==> src/rtl/fetch_unit.sv <==
// fetch_unit: program counter, imem req/ack fetch and issue queue for decode.
// Macro FETCH_PREFETCH_EN selects a 2-entry prefetch queue; undefined gives one holding register.
module fetch_unit #(
    parameter int ADDR_W = 16,
    parameter int INSTR_W = 32,
    parameter int OFF_W = 16,
    parameter logic [ADDR_W-1:0] RESET_PC = '0
) (
    input  logic               CLK,
    input  logic               RESET,
    output logic               imem_req,
    output logic [ADDR_W-1:0]  imem_addr,
    input  logic               imem_ack,
    input  logic [INSTR_W-1:0] imem_rdata,
    output logic               instr_valid,
    input  logic               instr_ready,
    output logic [INSTR_W-1:0] instr,
    output logic [4:0]         opcode,
    output logic [ADDR_W-1:0]  pc_out,
    input  logic               pcSrc,
    input  logic               C_offset,
    input  logic [OFF_W-1:0]   branch_off,
    input  logic [ADDR_W-1:0]  branch_reg
);

`ifdef FETCH_PREFETCH_EN
    localparam logic [1:0] DEPTH = 2'd2;
`else
    localparam logic [1:0] DEPTH = 2'd1;
`endif

    logic [ADDR_W-1:0]  fetch_pc;
    logic               req_q;
    logic               drop_q;
    logic [1:0]         count;
    logic               req_nxt;
    logic               drop_nxt;
    logic [1:0]         count_nxt;
    logic               pop;
    logic               redirect;
    logic               push;
    logic               slot_head;
    logic [ADDR_W-1:0]  target;
    logic [INSTR_W-1:0] head_word;
    logic [ADDR_W-1:0]  head_addr;
`ifdef FETCH_PREFETCH_EN
    logic [INSTR_W-1:0] tail_word;
    logic [ADDR_W-1:0]  tail_addr;
`endif

    assign instr_valid = (count != 2'd0);
    assign pop         = instr_valid & instr_ready;
    assign redirect    = pop & pcSrc;
    // An acked word is only kept when it answers a live request and no branch
    // is flushing the queue in the same cycle.
    assign push        = imem_ack & req_q & ~redirect;
    // A pushed word lands at the head when the queue is (or becomes) empty.
    assign slot_head   = (count == 2'd0) || ((count == 2'd1) && pop);

    assign target = C_offset ? branch_reg
                  : pc_out + ADDR_W'(1) + ADDR_W'($signed(branch_off));

    assign imem_req  = req_q;
    assign imem_addr = fetch_pc;
    assign instr     = head_word;
    assign opcode    = head_word[INSTR_W-1 -: 5];
    assign pc_out    = head_addr;

    // Next occupancy, request and drop state.
    always_comb begin
        count_nxt = count;
        drop_nxt  = drop_q;
        req_nxt   = req_q;
        if (redirect)
            count_nxt = 2'd0;
        else if (push && !pop)
            count_nxt = count + 2'd1;
        else if (pop && !push)
            count_nxt = count - 2'd1;
        if (redirect)
            drop_nxt = (req_q | drop_q) & ~imem_ack;
        else if (imem_ack)
            drop_nxt = 1'b0;
        // The request is re-evaluated only in a cycle with nothing in flight.
        if (req_q)
            req_nxt = ~imem_ack & ~redirect;
        else if (drop_q)
            req_nxt = 1'b0;
        else
            req_nxt = (count_nxt < DEPTH);
    end

    // Fetch PC, handshake and occupancy registers.
    always_ff @(posedge CLK or posedge RESET) begin
        if (RESET) begin
            fetch_pc <= RESET_PC;
            req_q    <= 1'b0;
            drop_q   <= 1'b0;
            count    <= 2'd0;
        end else begin
            req_q  <= req_nxt;
            drop_q <= drop_nxt;
            count  <= count_nxt;
            if (redirect)
                fetch_pc <= target;
            else if (push)
                fetch_pc <= fetch_pc + ADDR_W'(1);
        end
    end

    // Queue storage: head entry shifts from the tail on pop.
    always_ff @(posedge CLK or posedge RESET) begin
        if (RESET) begin
            head_word <= '0;
            head_addr <= '0;
`ifdef FETCH_PREFETCH_EN
            tail_word <= '0;
            tail_addr <= '0;
`endif
        end else begin
`ifdef FETCH_PREFETCH_EN
            if (pop) begin
                head_word <= tail_word;
                head_addr <= tail_addr;
            end
            if (push && !slot_head) begin
                tail_word <= imem_rdata;
                tail_addr <= imem_addr;
            end
`endif
            if (push && slot_head) begin
                head_word <= imem_rdata;
                head_addr <= imem_addr;
            end
        end
    end

endmodule

==> config.mk <==
export PLATFORM = asap7
export DESIGN_NAME = fetch_unit
export DESIGN_NICKNAME = d
export VERILOG_FILES = /design/src/rtl/fetch_unit.sv
export SDC_FILE = /design/constraint.sdc
export NUM_CORES = 1
export LEC_CHECK = 0
export ABC_AREA = 1
export BUFFER_PORTS_ARGS = -buffer_cell BUFx4_ASAP7_75t_R
export CORE_MARGIN = 1.5
export CORE_UTILIZATION = 55
export CORNER = BC
export CTS_CLUSTER_SIZE = 10
export DETAILED_ROUTE_END_ITERATION = 7
export GPL_TIMING_DRIVEN = 0
export PLACE_DENSITY_LB_ADDON = 0.1
export SYNTH_ARGS = -nofsm -noshare
export SYNTH_HDL_FRONTEND = slang
export SYNTH_SLANG_ARGS = --single-unit
==> constraint.sdc <==
# times in ps, capacitances in fF
create_clock -name CLK -period 250 [get_ports CLK]
set_input_delay 50 -clock CLK [delete_from_list [all_inputs] [get_ports CLK]]
set_output_delay 50 -clock CLK [all_outputs]
set_load 2 [all_outputs]
==> run metrics <==
Buffers on Ports approximately 140; Pins Over Slew Limit 0; num rows 42; Remaining Overflow, GRT 0; dpl cells between 800 and 900; period utilisation layout 96.83%; Post-Synthesis Cell Area 73.12 µm²; Critical R2R Capture imem_addr[13]; Final ANT Viol Nets 0; Initial DRC Count 118; Yosys cell types 35; DIE HEIGHT 14.53 µm; Tightest Pin Transition 128.8 ps; routed wl M3 795 µm; Area Overhead vs Synth 30.39%; Peak supply drop 11.64 mV; compound-gate portion of the synthesized area 24.61%; total negative slack 0 ps; DR pass1 iterations 4; Final Instance Count excl. Fillers just under 900; Static Leak around 53 nW; CP Capture Type flop; # IOs 141; most frequent cells in the layout BUFx4, INVx1, NOR2x1, DFFASRHQNx1, TIEHIx1; CTS tree built; commonest non-fill, non-tap cell in the layout BUFx4; TritonCTS Buffers 9; Mapped Avg Cell Area 0.1301 µm²; synth warn 1; CTS Sinks 68; R2R setup slack between 7 and 8 ps; sequential element share of the synthesized area a little over a third; share of cells above drive strength 1 38.99%; Worst Path Arrival 276 ps; crit-path max cell delay 48 ps; Total Wirelength around 1700 µm; H-tree level count 3; outcome complete, no violations; Adder-Cell Fraction of Synth Area 0.2792%; core area 130.4 µm²; setup violators final 0; die width 14.53 µm; GRT Util Overall under 10%; unrepaired setup endpoints after global routing no; Fmax achieved a little over 4000 MHz; Simple-Gate Fraction of Synth Area 21.00%; Endpoint, Worst Hold drop_q; drt wl/cell 1.924 µm; routed vias ~5700; WS Path Type flop to flop; worst-case clock skew ~3.5 ps; Remaining DRCs 0; startpoint type of the worst setup path flop; CTS max path bufs 2; layout net count 856; beginning of the worst hold path imem_ack; R2R cell count 9; CTS Root Buffer Type BUFx4; ys async rst share 100.0%; Detailed Place HPWL 1390 µm; CP max stage cell DFFASRHQNx1; first-pass GRT wire length 2674 µm; Hold Path Class input pin to flop; Hold Fails Final Rpt 0; Via-to-Cell Ratio 6.501; CP cell instances NOR2x1, NAND2x1, NOR2x1, NAND3x1, NOR3x1, NAND2x1, XOR2x1, AOI21x1, AOI21x1; min Tclk post-route 242.1 ps; Crit Path Max Fanout 4; initial cell density of the core 56.06%; M4 WL around 210 µm; largest net degree at the start of global routing 40; DIE AREA 211.1 µm²; GPL Wtd Cong 0.5804; Syn Inst Count roughly 560; slack of the critical path 7.931 ps; CP required 283 ps; Main synth FF type DFFASRHQNx1; xor-xnor portion of the synthesized cell area 9.013%; total power approximately 3.6 mW; Inserted Diodes 0; relative slew slack 59.75%; clock transition at the registers of the reported paths 18 ps; WHS Path Cells 2; DRT M2 WL 588 µm; largest family of logic cells by synthesized area compound AO/OA/AOI/OAI gates; hold_ws about 12 ps; Worst Setup Slack post-DPL between 1.5 and 2 ps; vias in the first global route 5371; r2r startpoint imem_addr[0]; # Max-Cap Violations 0; P per Cell Area 37590 mW/mm²; clock latency on the worst-skew pair 47 ps; Seq cells post-synth 68
## cells by family (layout without fill, tap and decap cells)
group | count (synthesis) | in the layout
AOI/OAI and AO/OA | 165 | 165
xor gates and xnor gates | 41 | 41
adders and majority gates | 1 | 1
buffers and inverters | 120 | 281
DFF | 68 | 68
other | 1 | 68
and+or+nand+nor | 166 | 166
## per-stage QoR
stage | cell area (µm²) | util [%]
2_1_floorplan | 76.05 | -
3_3_place_gp | 92.69 | 71.06
3_5_place_dp | 93.02 | 71.32
4_1_cts | 94.83 | 72.70
5_1_grt | 95.34 | 73.09
6_report | 95.34 | 73.09
## where the power goes
group	internal, mW	switching [mW]
registers	0.712	0.217
logic	1.23	1.12
clock network	0.155	0.157
total	2.09	1.49
## flip-flops by register name (all words and copies together) (netlist names)
register,cells
imem_addr,16
pc_out,16
drop_q,1
count,2
instr,32
imem_req,1
## what timing repair did
action,CTS,global route
setup buffers,0,5
gates resized for setup,0,3
hold buffers,0,0
setup endpoints to repair,0,26
## final cells by class
cell class,count,area [µm²]
tap,84,2.449
timing repair buffer,145,14.94
clock inverter,4,0.3499
sequential,68,25.78
tie,68,2.974
buffer,26,3.076
fill,732,35.09
multi-input combinational,373,40.14
inverter,94,4.170
clock buffer,12,1.458
## how the worst max path moves through the flow
stage	to	slack (ps)	depth (start not counted)	startpoint
2_1_floorplan	instr[29]	23	10	count[0]
3_3_place_gp	imem_addr[8]	5	11	branch_off[0]
3_5_place_dp	imem_addr[8]	2	11	branch_off[0]
4_1_cts	pc_out[8]	5	10	count[0]
5_1_grt	imem_addr[13]	0.3	9	imem_addr[0]
6_report	imem_addr[13]	8	9	imem_addr[0]
## Yosys cell counts, types with 2 or more instances
library cell	count	area [µm²]
AND2x2	16	1.400
AND3x1	5	0.4374
AO21x1	32	2.799
AO21x2	40	4.082
AOI211x1	2	0.3499
AOI21x1	26	3.033
AOI221x1	2	0.4082
AOI22x1	7	1.021
BUFx12f	5	1.312
BUFx2	16	1.166
BUFx3	3	0.2624
DFFASRHQNx1	68	25.78
INVx1	92	4.024
NAND2x1	47	4.112
NAND2x2	3	0.4374
NAND3x1	2	0.3208
NOR2x1	83	7.261
NOR3x1	6	0.9623
OA21x2	16	1.633
OAI21x1	38	4.432
XNOR2x2	15	2.406
XOR2x2	25	4.010
## worst max-delay path, delay by kind of cell (launching register included)
| family | cells | cell delay, ps |
|---|---|---|
| AO/OA/AOI/OAI | 2 | 18 |
| AND/OR/NAND/NOR | 6 | 138 |
| flip-flops | 1 | 48 |
| XOR/XNOR | 1 | 20 |
## layer usage
metal / up-vias / part of all wire (%) / global-route usage (%)
M1: 2140 / - / -
M2: 3040 / 35 / 21.13
M3: 407 / 47 / 19.46
M4: 95 / 12 / 3.664
M5: 0 / 5.3 / 3.744
M6: 0 / 0 / 0
M7: - / 0 / 0
Power figures use the tool's default switching activity.
